==> src/rtl/interrupt_aggregator.sv <==
// Multi-channel interrupt aggregator: latches per-channel event strobes into pending bits
// and drives one active-low host interrupt line in pulse mode or level mode.
module interrupt_aggregator #(
  parameter int NUM_CH     = 4,
  parameter int CNT_W      = 8,
  parameter int MIN_CYCLES = 128,
  parameter int GAP_CYCLES = 4
) (
  input  logic              clk_i,
  input  logic              rst_ni,
  input  logic [NUM_CH-1:0] start_i,
  input  logic [NUM_CH-1:0] mask_i,
  input  logic [NUM_CH-1:0] ack_i,
  input  logic              level_mode_i,
  output logic [NUM_CH-1:0] pending_o,
  output logic              busy_o,
  output logic              intN_o
);

  if (NUM_CH < 1 || NUM_CH > 32 || MIN_CYCLES < 1 || GAP_CYCLES < 1 ||
      (64'd1 << CNT_W) <= 64'(MIN_CYCLES) || (64'd1 << CNT_W) <= 64'(GAP_CYCLES)) begin : gParamCheck
    $error("interrupt_aggregator: illegal parameter combination");
  end

  typedef enum logic [1:0] {
    StIdle,
    StAssert,
    StHold,
    StGap
  } state_t;

  localparam logic [CNT_W-1:0] MinLast = CNT_W'(MIN_CYCLES - 1);
  localparam logic [CNT_W-1:0] GapLast = CNT_W'(GAP_CYCLES - 1);

  state_t            state_q;
  logic [NUM_CH-1:0] pending_q;
  logic [NUM_CH-1:0] pending_d;
  logic [CNT_W-1:0]  count_q;
  logic              startHit_q;
  logic              retrig_q;
  logic              mode_q;
  logic              intN_q;
  logic              req;

  assign pending_d = (pending_q & ~ack_i) | start_i;
  assign req       = |(pending_q & ~mask_i);

  // startHit_q marks an unmasked strobe from the previous cycle; it both opens a pulse
  // from IDLE and arms one retrigger while a pulse or gap is running.
  always_ff @(posedge clk_i or negedge rst_ni) begin
    if (!rst_ni) begin
      state_q    <= StIdle;
      pending_q  <= '0;
      count_q    <= '0;
      startHit_q <= 1'b0;
      retrig_q   <= 1'b0;
      mode_q     <= 1'b0;
      intN_q     <= 1'b1;
    end else begin
      pending_q  <= pending_d;
      startHit_q <= |(start_i & ~mask_i);
      case (state_q)
        StIdle: begin
          if (level_mode_i ? req : (startHit_q && req)) begin
            state_q  <= StAssert;
            mode_q   <= level_mode_i;
            count_q  <= '0;
            intN_q   <= 1'b0;
            retrig_q <= 1'b0;
          end
        end
        StAssert: begin
          if (startHit_q) retrig_q <= 1'b1;
          if (count_q == MinLast) begin
            if (mode_q && req) begin
              state_q <= StHold;
            end else begin
              state_q <= StGap;
              intN_q  <= 1'b1;
              count_q <= '0;
            end
          end else begin
            count_q <= count_q + 1'b1;
          end
        end
        StHold: begin
          if (!req) begin
            state_q <= StGap;
            intN_q  <= 1'b1;
            count_q <= '0;
          end
        end
        StGap: begin
          if (count_q == GapLast) begin
            count_q  <= '0;
            retrig_q <= 1'b0;
            // A strobe landing on the final gap cycle counts as a retrigger so it is not lost.
            if (mode_q ? req : ((retrig_q || startHit_q) && req)) begin
              state_q <= StAssert;
              intN_q  <= 1'b0;
            end else begin
              state_q <= StIdle;
            end
          end else begin
            count_q <= count_q + 1'b1;
            if (startHit_q) retrig_q <= 1'b1;
          end
        end
        default: begin
          state_q <= StIdle;
          intN_q  <= 1'b1;
        end
      endcase
    end
  end

  assign pending_o = pending_q;
  assign busy_o    = (state_q != StIdle);
  assign intN_o    = intN_q;

endmodule

==> config.mk <==
export PLATFORM = asap7
export DESIGN_NAME = interrupt_aggregator
export DESIGN_NICKNAME = d
export VERILOG_FILES = /design/src/rtl/interrupt_aggregator.sv
export SDC_FILE = /design/constraint.sdc
export NUM_CORES = 1
export LEC_CHECK = 0
export CAP_MARGIN = 40
export CORE_MARGIN = 1.2
export CORE_UTILIZATION = 43
export CORNER = BC
export DETAILED_ROUTE_END_ITERATION = 12
export DONT_BUFFER_PORTS = 1
export MAX_ROUTING_LAYER = M5
export PLACE_DENSITY_LB_ADDON = 0.15
export SLEW_MARGIN = 20
export SYNTH_ARGS = -nofsm -noshare
export SYNTH_HDL_FRONTEND = slang
export SYNTH_SLANG_ARGS = --single-unit
export TNS_END_PERCENT = 30
==> constraint.sdc <==
# times in ps, capacitances in fF
create_clock -name clk_i -period 520 [get_ports clk_i]
set_input_delay 0 -clock clk_i [delete_from_list [all_inputs] [get_ports clk_i]]
set_output_delay 0 -clock clk_i [all_outputs]
set_load 5 [all_outputs]
### Word level (Yosys, flattened, before mapping)

Cells that the tools add are included.

* add/sub/neg operators: 1
* equality and inequality tests: 12
* multiplexer cells: 25
* bitwise operators: 6
* reduce and logical (&&, ||, !) cells: 14

Operators with widths (number)
* $mux 8: 5
* $pmux 8 s4: 1
* $and 4x4->4: 3
* $mux 1: 12
* $ne 2x2->1 const B: 6
* $add 8x1->8 const B: 1
* $eq 8x2->1 const B: 1
* $eq 8x7->1 const B: 1
* $mux 2: 4
* $not 4->4: 2
* $pmux 2 s4: 1
* $reduce_or 4->1: 2
* $reduce_and 6->1: 1
* $eq 2x2->1 const B: 2
* $or 4x4->4: 1
* $pmux 1 s4: 1
* $reduce_and 2->1: 2
* $reduce_and 4->1: 1
* $logic_and 1x1->1: 3
* $ne 3x3->1 const B: 1
* $pmux 1 s3: 1
* $reduce_and 3->1: 1
* $reduce_bool 3->1: 1
* $eq 2x1->1 const B: 1
* 3 further kinds: 3

* register bits after elaboration: 18
* bits of input ports: 15
* output and inout bits: 6
* word-level logic and storage cells: 65

### Depth between registers and ports, before layout

Gate-level depths: netlist of the first run.

* word-level depth: 8
* depth in mapped cells: 7
* gate-level depth less buffers: 5

### Worst setup path before layout of the first run

OpenSTA, ideal clock, no wires.

* kind: reg2reg
* start: reg count_q[2]
* end: reg count_q[5]
* library setup time: 14.7 ps
* arrival: 192.4 ps
* required time: 505.3 ps
* setup slack: 312.9 ps
* cell stages (with the launch flop): 6
* path buffers: 0
* clock period less this slack: 207.1 ps
* path through: DFFASRHQNx1 -> OR5x2 -> NOR3x2 -> AND5x2 -> OR3x2 -> AO22x2

* longest elaborated chain between the ends: 3
* elaborated cells on any way between the ends: 8
* classes of those cells: add/sub: 1; eq/ne: 3; mux: 3; reduce/logical: 1

Ends and longest elaborated chain
* start: declaration: RTL line 38 `logic [CNT_W-1:0] count_q;`
* start signal: assignment: RTL line 83 `count_q <= count_q + 1'b1;`
* start signal: assignment: RTL line 105 `count_q <= count_q + 1'b1;`
* $add 8x1->8, or another cell as far along: RTL line 83, 105
* $mux 8, or another cell as far along: RTL line 94 `if (count_q == GapLast) begin`
* $pmux 8 s4 or $reduce_and 3->1 (tied branches)

Parallel ways exist; a longest one is shown, timed or not.
A chain may end at the register's enable or synchronous reset.

### Worst setup path after layout of the first run

* start: reg state_q[0]
* end: reg count_q[5]

* longest elaborated chain between the ends: 3
* elaborated cells on any way between the ends: 9
* classes of those cells: eq/ne: 6; mux: 1; reduce/logical: 2

Ends and longest elaborated chain
* start: declaration: RTL line 35 `state_t state_q;`
* start signal: assignment: RTL line 52 `state_q <= StIdle;`
* start signal: assignment: RTL line 65 `state_q <= StAssert;`
* start signal: assignment: RTL line 76 `state_q <= StHold;`
* $eq 2x1->1, or another cell as far along: RTL line 62 `case (state_q)`
* $ne 3x3->1 (no source line) or $ne 2x2->1 (tied branches)
* $reduce_and 3->1 (no source line)

Parallel ways exist; a longest one is shown, timed or not.

==> results.sh, run 1 <==
export IMPL_status="complete, no violations"
export IMPL_syn_to_final_growth_pct=28.75
export IMPL_hold_viol_final=0
export IMPL_power_density_nw_per_um2=10120
export IMPL_ant_nets=0
export IMPL_synth_top_cell_area_share=0.3946
export IMPL_tightest_slew_ps=95.80
export IMPL_grt_pass1_wl_um=577
export IMPL_die_area_um2=76.41
export IMPL_grt_overflow_total=0
export IMPL_relSlewSlack=0.7006
export IMPL_layout_drive_gt1_share=0.4294
export IMPL_report_final_slew_viol_count=0
export IMPL_rows=22
export IMPL_avgSynthCellArea_um2=0.1441
export IMPL_synth_top_area_cell="DFFASRHQNx1"
export IMPL_coreArea_um2=37.21
export IMPL_finClkSkew_ps=2.455
export IMPL_p_leak_nw=11.06
export IMPL_drc=0
export IMPL_grt_usage=0.07595
export IMPL_cts_buffers_inserted=3
export IMPL_synth_seq_cells=18
export IMPL_syn_area_um2=17.29
export IMPL_final_util=0.5984
export IMPL_required_ps=552
export IMPL_cp_start_kind="flop"
export IMPL_clk_pin_slew_ps=24
export IMPL_grt_max_degree=19
export IMPL_critPathMaxStageDelay_ps=82
export IMPL_cts_resized=0
export IMPL_numClockSinks=18
export IMPL_hp_class="input pin to asynchronous set/reset pin"
export IMPL_drt_wl_total_um=343
export IMPL_path_class="flop to flop"
export IMPL_nets=193
export IMPL_clock_latency_ps=34
export IMPL_worstPathArrival_ps=268
export IMPL_max_cap_violations=0
export IMPL_yosysSeqAreaShare=0.3946
export IMPL_synth_cells=120
export IMPL_grt_pass1_vias=1311
export IMPL_cts_root_buf="BUFx2"
export IMPL_fin_crit_sh=0.4550
export IMPL_crit_buf_inv=1
export IMPL_yosysWarningCount=1
export IMPL_port_buffers=0
export IMPL_synth_distinct_cells=37
export IMPL_cts_tree="built"
export IMPL_start_util=0.4647
export IMPL_cts_htree_levels=1
export IMPL_cp_top_family="flip-flops"
export IMPL_cp_end_kind="flop"
export IMPL_rsz0062_at_grt="false"
export IMPL_die_width_um=8.741
export IMPL_die_h_um=8.741
export IMPL_setup_tns_ps=0
export IMPL_slowest_stage="DFFASRHQNx1"
export IMPL_layout_min_cycle_time_ps=236.6
export IMPL_crit_chain="INVx2 > AOI211x1 > AO21x1 > OR3x2 > AO22x2"
export IMPL_synth_area_leaders="DFFASRHQNx1 39%, INVx1 6.1%, AND2x2 4.6%, AO21x1 4.6%, NOR2x1 3.5%"
export IMPL_routedWlPerCell_um=1.552
export IMPL_routed_via_density=5.855
export IMPL_place_gp_congestion=0.5413
export IMPL_insertedDiodeCount=0
export IMPL_vias=1294
export IMPL_max_freq_mhz=4227
export IMPL_drt_iter0_drc=15
export IMPL_io_pins=21
export IMPL_worstPathMaxFanout=11
export IMPL_drt_pass1_iterations=3
export IMPL_setup_viol=0
export IMPL_vdd_drop_max_uv=2238
export IMPL_clock_tree_buffer_depth=2
export IMPL_dpl_hpwl_um=236.9
==> state kept, by name, summed over array words and instances, names as in the netlist <==
| register | flops |
|---|---|
| pending_o | 4 |
| intN_o | 1 |
| retrig_q | 1 |
| count_q | 8 |
| mode_q | 1 |
| startHit_q | 1 |
| state_q | 2 |
==> through the flow <==
stage,total power [mW],instances,worst slack [ps],hold slack [ps],cell area (um^2)
floorplan,0.1742,137,312.9,-25.79,18.04
global placement,0.1823,179,294.4,-19.14,19.10
detailed placement,0.1826,179,289.5,-17.99,19.10
CTS,0.2254,221,286.4,3.541,22.26
global route,0.2334,221,275.9,3.602,22.26
finish,0.2253,221,283.4,4.770,22.26
==> layout make-up <==
cell class | count | area, um^2
fill | 196 | 14.94
multi-input combinational | 74 | 9.098
sequential | 18 | 6.823
timing repair buffer | 38 | 2.770
tap | 44 | 1.283
inverter | 25 | 1.108
tie | 18 | 0.7873
clock buffer | 4 | 0.3937
==> cells in the final DEF, fill, tap and decap left out, drive strengths merged, types with 3 or more instances in the layout <==
cell	instances
AO22	5
NOR2	7
OR3	8
AND3	3
BUF	42
AND2	9
NAND2	3
AOI211	3
DFFASRHQN	18
TIEHI	18
INV	25
AO21	9
NOR3	4
OR2	3
==> cells in the mapped netlist (all sizes together) <==
cell / instances
AO221: 1
DFFASRHQN: 18
AO21: 9
OR5: 1
OA31: 1
XOR2: 1
AND4: 2
AO31: 1
OA21: 1
INV: 25
NOR2: 7
BUF: 2
OR3: 8
AOI221: 1
AO22: 5
OAI22: 2
AO32: 1
NAND3: 1
OAI21: 2
NAND2: 3
OR2: 3
TIEHI: 1
AND5: 2
NOR3: 4
AND2: 9
AO211: 1
AOI211: 3
OA22: 2
AND3: 3
==> worst min-delay path, stage by stage <==
cell and delay (ps):
BUFx2 10, BUFx2 12, BUFx2 12, BUFx2 31
==> power by group <==
part	total [mW]	switching, mW	leakage [nW]	internal, mW
Sequential	0.0909	0.0226	2.12	0.0683
Combinational	0.101	0.0460	8.66	0.0547
Clock	0.0337	0.0173	0.283	0.0165
==> path summary, 6_finish.rpt <==
check / start / endpoint / slack, ps / cells past startpoint
max in group asynchronous: rst_ni / intN_o$_DFFE_PN1P_ / 483 / 4
worst max-delay path: state_q[0]$_DFFE_PN0P_ / count_q[5]$_DFFE_PN0P_ / 283 / 5
worst min register to register: retrig_q$_DFFE_PN0P_ / retrig_q$_DFFE_PN0P_ / 50 / 2
worst min-delay path: rst_ni / count_q[6]$_DFFE_PN0P_ / 5 / 4
worst max register to register: state_q[0]$_DFFE_PN0P_ / count_q[5]$_DFFE_PN0P_ / 283 / 5
min in group clk_i: ack_i[1] / pending_o[1]$_DFF_PN0_ / 5 / 5
==> cells by family after synthesis <==
group,count (synthesis),share of synthesized area
AO/OA/AOI/OAI,30,0.2369
XOR/XNOR,1,0.009275
buffers and inverters,27,0.07673
flip-flops,18,0.3946
other,1,0.002530
AND/OR/NAND/NOR,43,0.2799
==> per-layer routing <==
layer / global-route usage / up-vias / wire, um
M4: 0.02236 / 13 / 28
M7: - / - / 0
M6: - / 0 / 0
M2: 0.1156 / 711 / 128
M3: 0.1228 / 65 / 172
M1: - / 505 / -
M5: 0.02271 / 0 / 14
==> repair_timing <==
item,4_1_cts,5_1_grt
setup buffers,0,0
endpoints found under the hold margin,24,0
hold buffers,38,0
setup endpoints to repair,0,0
No activity file was read; power rests on OpenSTA's default activity.
==> run 2: changes to the inputs <==
==> constraint.sdc (replaced) <==
# times in ps, capacitances in fF
create_clock -name clk_i -period 230 [get_ports clk_i]
set_input_delay 0 -clock clk_i [delete_from_list [all_inputs] [get_ports clk_i]]
set_output_delay 0 -clock clk_i [all_outputs]
set_load 5 [all_outputs]
==> run 2 against run 1 <==
- first-iteration DRC count decreased by 40%
- sequential share of layout area decreased by 0.82 points
- die area unchanged
- global-route usage increased by 0.52 points
- fmax increased by 6.8%
- design area increased by 2.8%
- combinational power increased to 2.7 times the previous value
- utilization increased by 1.6 points
==> results.sh, run 2 (synthesis gave the netlist of run 1 again) <==
export IMPL_status="complete, no violations"
export IMPL_die_width_um=8.741
export IMPL_required_ps=262
export IMPL_die_h_um=8.741
export IMPL_layout_min_cycle_time_ps=221.6
export IMPL_fin_crit_sh=0.9635
export IMPL_syn_to_final_growth_pct=32.29
export IMPL_numClockSinks=18
export IMPL_power_density_nw_per_um2=23440
export IMPL_nets=200
export IMPL_cts_setup_buffers=0
export IMPL_tightest_slew_ps=77.19
export IMPL_start_util=0.4647
export IMPL_rows=22
export IMPL_report_final_slew_viol_count=0
export IMPL_hold_viol_final=0
export IMPL_cts_htree_levels=1
export IMPL_clkPwrFrac=0.145
export IMPL_port_buffers=0
export IMPL_routedWlPerCell_um=1.592
export IMPL_max_cap_violations=0
export IMPL_fillers=174
export IMPL_combPwrFrac=0.505
export IMPL_relSlewSlack=0.7588
export IMPL_grt_pass1_wl_um=616
export IMPL_place_gp_congestion=0.5452
export IMPL_cts_root_buf="BUFx2"
export IMPL_vias=1320
export IMPL_coreArea_um2=37.21
export IMPL_insertedDiodeCount=0
export IMPL_drc=0
export IMPL_final_util=0.6148
export IMPL_grt_overflow_total=0
export IMPL_largest_reg_flops=8
export IMPL_setup_tns_ps=0
export IMPL_cp_start_kind="flop"
export IMPL_top_register="count_q"
export IMPL_rsz0062_at_grt="false"
export IMPL_routed_via_density=5.789
export IMPL_setup_viol=0
export IMPL_dpl_hpwl_um=256.6
export IMPL_cts_buffers_inserted=3
export IMPL_cp_end_kind="flop"
export IMPL_grt_max_degree=19
export IMPL_max_freq_mhz=4513
export IMPL_cts_tree="built"
export IMPL_final_common_cell="BUFx2"
export IMPL_die_area_um2=76.41
export IMPL_ant_nets=0
export IMPL_drt_wl_total_um=363
export IMPL_worstPathArrival_ps=254
export IMPL_drt_pass1_iterations=2
export IMPL_layout_drive_gt1_share=0.4511
export IMPL_power_switching_uw=202.7
export IMPL_clock_latency_ps=35
export IMPL_hp_class="input pin to asynchronous set/reset pin"
export IMPL_switching_share=0.3780
export IMPL_vdd_drop_max_uv=5677
export IMPL_finClkSkew_ps=2.811
export IMPL_crit_path_start="count_q[0]$_DFFE_PN0P_"
export IMPL_mostFrequentLayoutCells="41 x BUFx2, 24 x INVx1, 18 x DFFASRHQNx1, 18 x TIEHIx1"
export IMPL_io_pins=21
export IMPL_drt_iter0_drc=9
export IMPL_timing_rr_start="count_q[0]$_DFFE_PN0P_"
export IMPL_grt_usage=0.08115
export IMPL_worstPathMaxFanout=9
export IMPL_p_leak_nw=11.80
export IMPL_seqPwrFrac=0.350
export IMPL_power_internal_uw=333.5
export IMPL_clk_pin_slew_ps=26
export IMPL_grt_pass1_vias=1334
export IMPL_clock_tree_buffer_depth=2
export IMPL_path_class="flop to flop"
## run 2: cell count changes in the layout (fill, tap and decap cells not counted)
cell / previous run / this run
BUFx3: 0 / 7
## run 2: critical path, cell delays in order (launching register included)
cell and delay [ps]:
DFFASRHQNx1 58, OR5x2 53, NOR3x2 18, AND5x2 44, NOR3x2 20, AO22x2 24
## run 2: cell type report
class | count | area (um^2) | share of cell area
Multi-Input combinational cell | 74 | 9.098 | 0.3977
Sequential cell | 18 | 6.823 | 0.2983
Timing Repair Buffer | 45 | 3.383 | 0.1479
Tap cell | 44 | 1.283 | 0.05609
Inverter | 25 | 1.108 | 0.04844
Tie cell | 18 | 0.7873 | 0.03442
Clock buffer | 4 | 0.3937 | 0.01721
## run 2: worst paths after layout
check / cells after the start / slack, ps / end
worst max-delay path: 5 / 8 / count_q[5]$_DFFE_PN0P_
worst max register to register: 5 / 8 / count_q[5]$_DFFE_PN0P_
worst min register to register: 2 / 50 / retrig_q$_DFFE_PN0P_
worst min-delay path: 4 / 5 / count_q[2]$_DFFE_PN0P_
max in group asynchronous: 4 / 195 / intN_o$_DFFE_PN1P_
min in group clk_i: 5 / 5 / pending_o[1]$_DFF_PN0_
## run 2: layer usage
layer | vias to the layer above | routed length (um) | global-route usage
M7 | - | 0 | -
M6 | 0 | 0 | -
M5 | 0 | 8 | 0.01551
M4 | 14 | 29 | 0.02449
M3 | 54 | 192 | 0.1363
M2 | 733 | 131 | 0.1247
M1 | 519 | - | -
## run 2: power groups by stage
stage          Sequential (mW)  Combinational, mW  Clock (mW)
2_1_floorplan            0.200              0.194           0
3_3_place_gp             0.190              0.245           0
3_5_place_dp             0.190              0.248           0
4_1_cts                  0.188              0.270      0.0771
5_1_grt                  0.191              0.283      0.0809
6_report                 0.188              0.271      0.0776
## run 2: through the flow
stage / setup slack, ps / power (mW) / instances / hold slack, ps / cell area [um^2]
global route: 4.291 / 0.5547 / 228 / 4.688 / 22.88
detailed placement: 13.37 / 0.4381 / 186 / -19.02 / 19.71
floorplan: 22.94 / 0.3939 / 137 / -25.79 / 18.04
CTS: 10.35 / 0.5346 / 228 / 3.628 / 22.88
finish: 8.403 / 0.5362 / 228 / 4.633 / 22.88
global placement: 17.33 / 0.4349 / 186 / -20.94 / 19.71
## run 2: repair_timing
item / CTS / global route
hold buffers: 38 / 0
hold endpoints to repair: 24 / 0
resized for setup: 0 / 0
==> run 3: changes to the inputs <==
--- a/config.mk
+++ b/config.mk
@@ -5,6 +5,7 @@
 export SDC_FILE = /design/constraint.sdc
 export NUM_CORES = 1
 export LEC_CHECK = 0
+export ABC_AREA = 1
 export CAP_MARGIN = 40
 export CORE_MARGIN = 1.2
 export CORE_UTILIZATION = 43
==> run 3 against run 2 <==
- critical endpoint is now count_q[3]$_DFFE_PN0P_
- highest routed layer unchanged
- flip-flop and latch count stayed put
- count of clock-buffer cells in the layout stayed put
- clock skew is 0.41 ps higher
- critical path type unchanged
- first-iteration DRC count is 22% higher
- hold slack worse by 2.5 ps
==> results.sh, run 3 <==
export IMPL_combPwrFrac=0.455
export IMPL_grt_pass1_wl_um=603
export IMPL_setup_viol=0
export IMPL_wl_m3_um=175
export IMPL_m2_length_um=117
export IMPL_ant_nets=0
export IMPL_report_final_slew_viol_count=0
export IMPL_grt_max_degree=19
export IMPL_hp_class="input pin to flop"
export IMPL_cts_tree="built"
export IMPL_status="complete, no violations"
export IMPL_max_cap_violations=0
export IMPL_fin_crit_sh=0.8154
export IMPL_start_util=0.4578
export IMPL_hold_viol_final=0
export IMPL_drt_pass1_iterations=2
export IMPL_place_gp_congestion=0.5179
export IMPL_routedWlPerCell_um=1.413
export IMPL_required_ps=250
export IMPL_die_area_um2=79.53
export IMPL_syn_area_um2=18.27
export IMPL_yosysMostFrequentCell="INVx1"
export IMPL_routed_via_density=5.434
export IMPL_layout_drive_gt1_share=0.3704
export IMPL_route_m4_wl_um=28
export IMPL_drc=0
export IMPL_cts_htree_levels=1
export IMPL_synth_seq_cells=18
export IMPL_power_density_nw_per_um2=24440
export IMPL_setup_tns_ps=0
export IMPL_coreArea_um2=39.91
export IMPL_cts_buffers_inserted=3
export IMPL_power_internal_uw=326.6
export IMPL_grt_overflow_total=0
export IMPL_grt_pass1_vias=1342
export IMPL_die_width_um=8.918
export IMPL_max_freq_mhz=5332
export IMPL_grt_usage=0.07692
export IMPL_die_h_um=8.918
export IMPL_yosysSeqAreaShare=0.3735
export IMPL_synth_distinct_cells=27
export IMPL_finClkSkew_ps=3.219
export IMPL_largest_reg_flops=8
export IMPL_power_switching_uw=238.5
export IMPL_nets=205
export IMPL_drt_wl_total_um=332
export IMPL_avgSynthCellArea_um2=0.1405
export IMPL_numClockSinks=18
export IMPL_seqPwrFrac=0.412
export IMPL_yosysWarningCount=1
export IMPL_p_leak_nw=12.14
export IMPL_synth_top_area_cell="DFFASRHQNx1"
export IMPL_synth_top_cell_area_share=0.3735
export IMPL_worstPathArrival_ps=207
export IMPL_path_class="flop to flop"
export IMPL_cts_root_buf="BUFx2"
export IMPL_cts_resized=0
export IMPL_drt_iter0_drc=11
export IMPL_final_common_cell="BUFx2"
export IMPL_io_pins=21
export IMPL_vdd_drop_max_uv=7115
export IMPL_rows=23
export IMPL_holdWs_ps=2.110
export IMPL_fillers=210
export IMPL_tightest_slew_ps=78.31
export IMPL_clkPwrFrac=0.133
export IMPL_vias=1277
export IMPL_clock_tree_buffer_depth=2
export IMPL_synth_main_ff_cell="DFFASRHQNx1"
export IMPL_dpl_hpwl_um=239.5
export IMPL_synthTopCellsByCount="23 x INVx1, 18 x DFFASRHQNx1, 11 x OAI21x1, 10 x NOR2x1"
export IMPL_switching_share=0.4220
export IMPL_syn_to_final_growth_pct=26.57
export IMPL_rsz0062_at_grt="false"
export IMPL_cp_start_kind="flop"
export IMPL_cp_end_kind="flop"
export IMPL_worstPathMaxFanout=8
export IMPL_synth_area_leaders="DFFASRHQNx1 37%, OAI21x1 7.0%, OAI22x1 6.4%, INVx1 5.5%, NOR2x1 4.8%"
export IMPL_clock_latency_ps=34
export IMPL_multi_input_area_um2=9.346
export IMPL_port_buffers=0
export IMPL_seq_area_um2=6.823
export IMPL_layout_min_cycle_time_ps=187.5
export IMPL_mostFrequentLayoutCells="44 x BUFx2, 23 x INVx1, 18 x DFFASRHQNx1, 18 x TIEHIx1, 11 x OAI21x1"
export IMPL_cts_setup_buffers=0
export IMPL_clk_pin_slew_ps=25
export IMPL_synth_cells=130
export IMPL_synth_async_reset_ratio=1.000
export IMPL_insertedDiodeCount=0
export IMPL_relSlewSlack=0.7553
export IMPL_finalPower_uw=565.1
export IMPL_top_register="count_q"
==> run 3: per-stage QoR <==
| step | worst slack, ps | instance area [um^2] | cells | util |
|---|---|---|---|---|
| after floorplan | 56.02 | 19.01 | 147 | - |
| after global placement | 43.41 | 19.74 | 190 | 0.4947 |
| after detailed placement | 42.13 | 19.74 | 190 | 0.4947 |
| after CTS | 42.75 | 23.12 | 235 | 0.5795 |
| after global routing | 32.26 | 23.12 | 235 | 0.5795 |
| final | 42.45 | 23.12 | 235 | 0.5795 |
==> run 3: final timing paths <==
kind / startpoint / to / slack [ps] / cells after the start
max: state_q[1]$_DFFE_PN0P_ / count_q[3]$_DFFE_PN0P_ / 42 / 6
min: mask_i[3] / retrig_q$_DFFE_PN0P_ / 2 / 5
max reg2reg: state_q[1]$_DFFE_PN0P_ / count_q[3]$_DFFE_PN0P_ / 42 / 6
min reg2reg: retrig_q$_DFFE_PN0P_ / retrig_q$_DFFE_PN0P_ / 44 / 1
max in group asynchronous: rst_ni / intN_o$_DFFE_PN1P_ / 193 / 4
min in group asynchronous: rst_ni / mode_q$_DFFE_PN0P_ / 6 / 4
==> run 3: cells by family after synthesis <==
| family | after synthesis | synth area share |
|---|---|---|
| xor+xnor | 6 | 0.05267 |
| compound gates | 37 | 0.2418 |
| other cells | 1 | 0.002394 |
| flops | 18 | 0.3735 |
| simple gates | 36 | 0.2171 |
| buf+inv | 32 | 0.1125 |
==> run 3: cell type report <==
cell class | count | area share
Tap cell | 46 | 0.05801
Tie cell | 18 | 0.03405
Clock buffer | 4 | 0.01702
Multi-Input combinational cell | 79 | 0.4042
Timing Repair Buffer | 42 | 0.1330
Sequential cell | 18 | 0.2951
Inverter | 28 | 0.05864
==> run 3: repair_timing <==
| item | CTS | global route |
|---|---|---|
| hold buffers | 41 | 0 |
| hold endpoints to repair | 26 | 0 |
| setup endpoints to repair | 0 | 0 |
==> run 3: worst max-delay path, cell delays in order (launching register included) <==
cell and delay [ps]:
DFFASRHQNx1 77, INVx2 8, OR3x1 22, AOI21x1 14, INVx1 7, OA21x2 30
OAI22x1 12
==> run 3: routing by layer <==
metal / vias to the layer above / share of wire / GRT usage
M1: 513 / - / -
M2: 697 / 0.35 / 0.1142
M3: 56 / 0.53 / 0.1288
M4: 11 / 0.084 / 0.02242
M5: 0 / 0.033 / 0.02064
M6: 0 / 0 / -
M7: - / 0 / -
==> run 3: power by group through the flow <==
stage	Clock, mW	Sequential [mW]	Combinational (mW)
after global routing	0.0824	0.237	0.270
final	0.0752	0.233	0.257
after global placement	0	0.236	0.232
after CTS	0.0766	0.233	0.258
after floorplan	0	0.217	0.248
after detailed placement	0	0.237	0.234
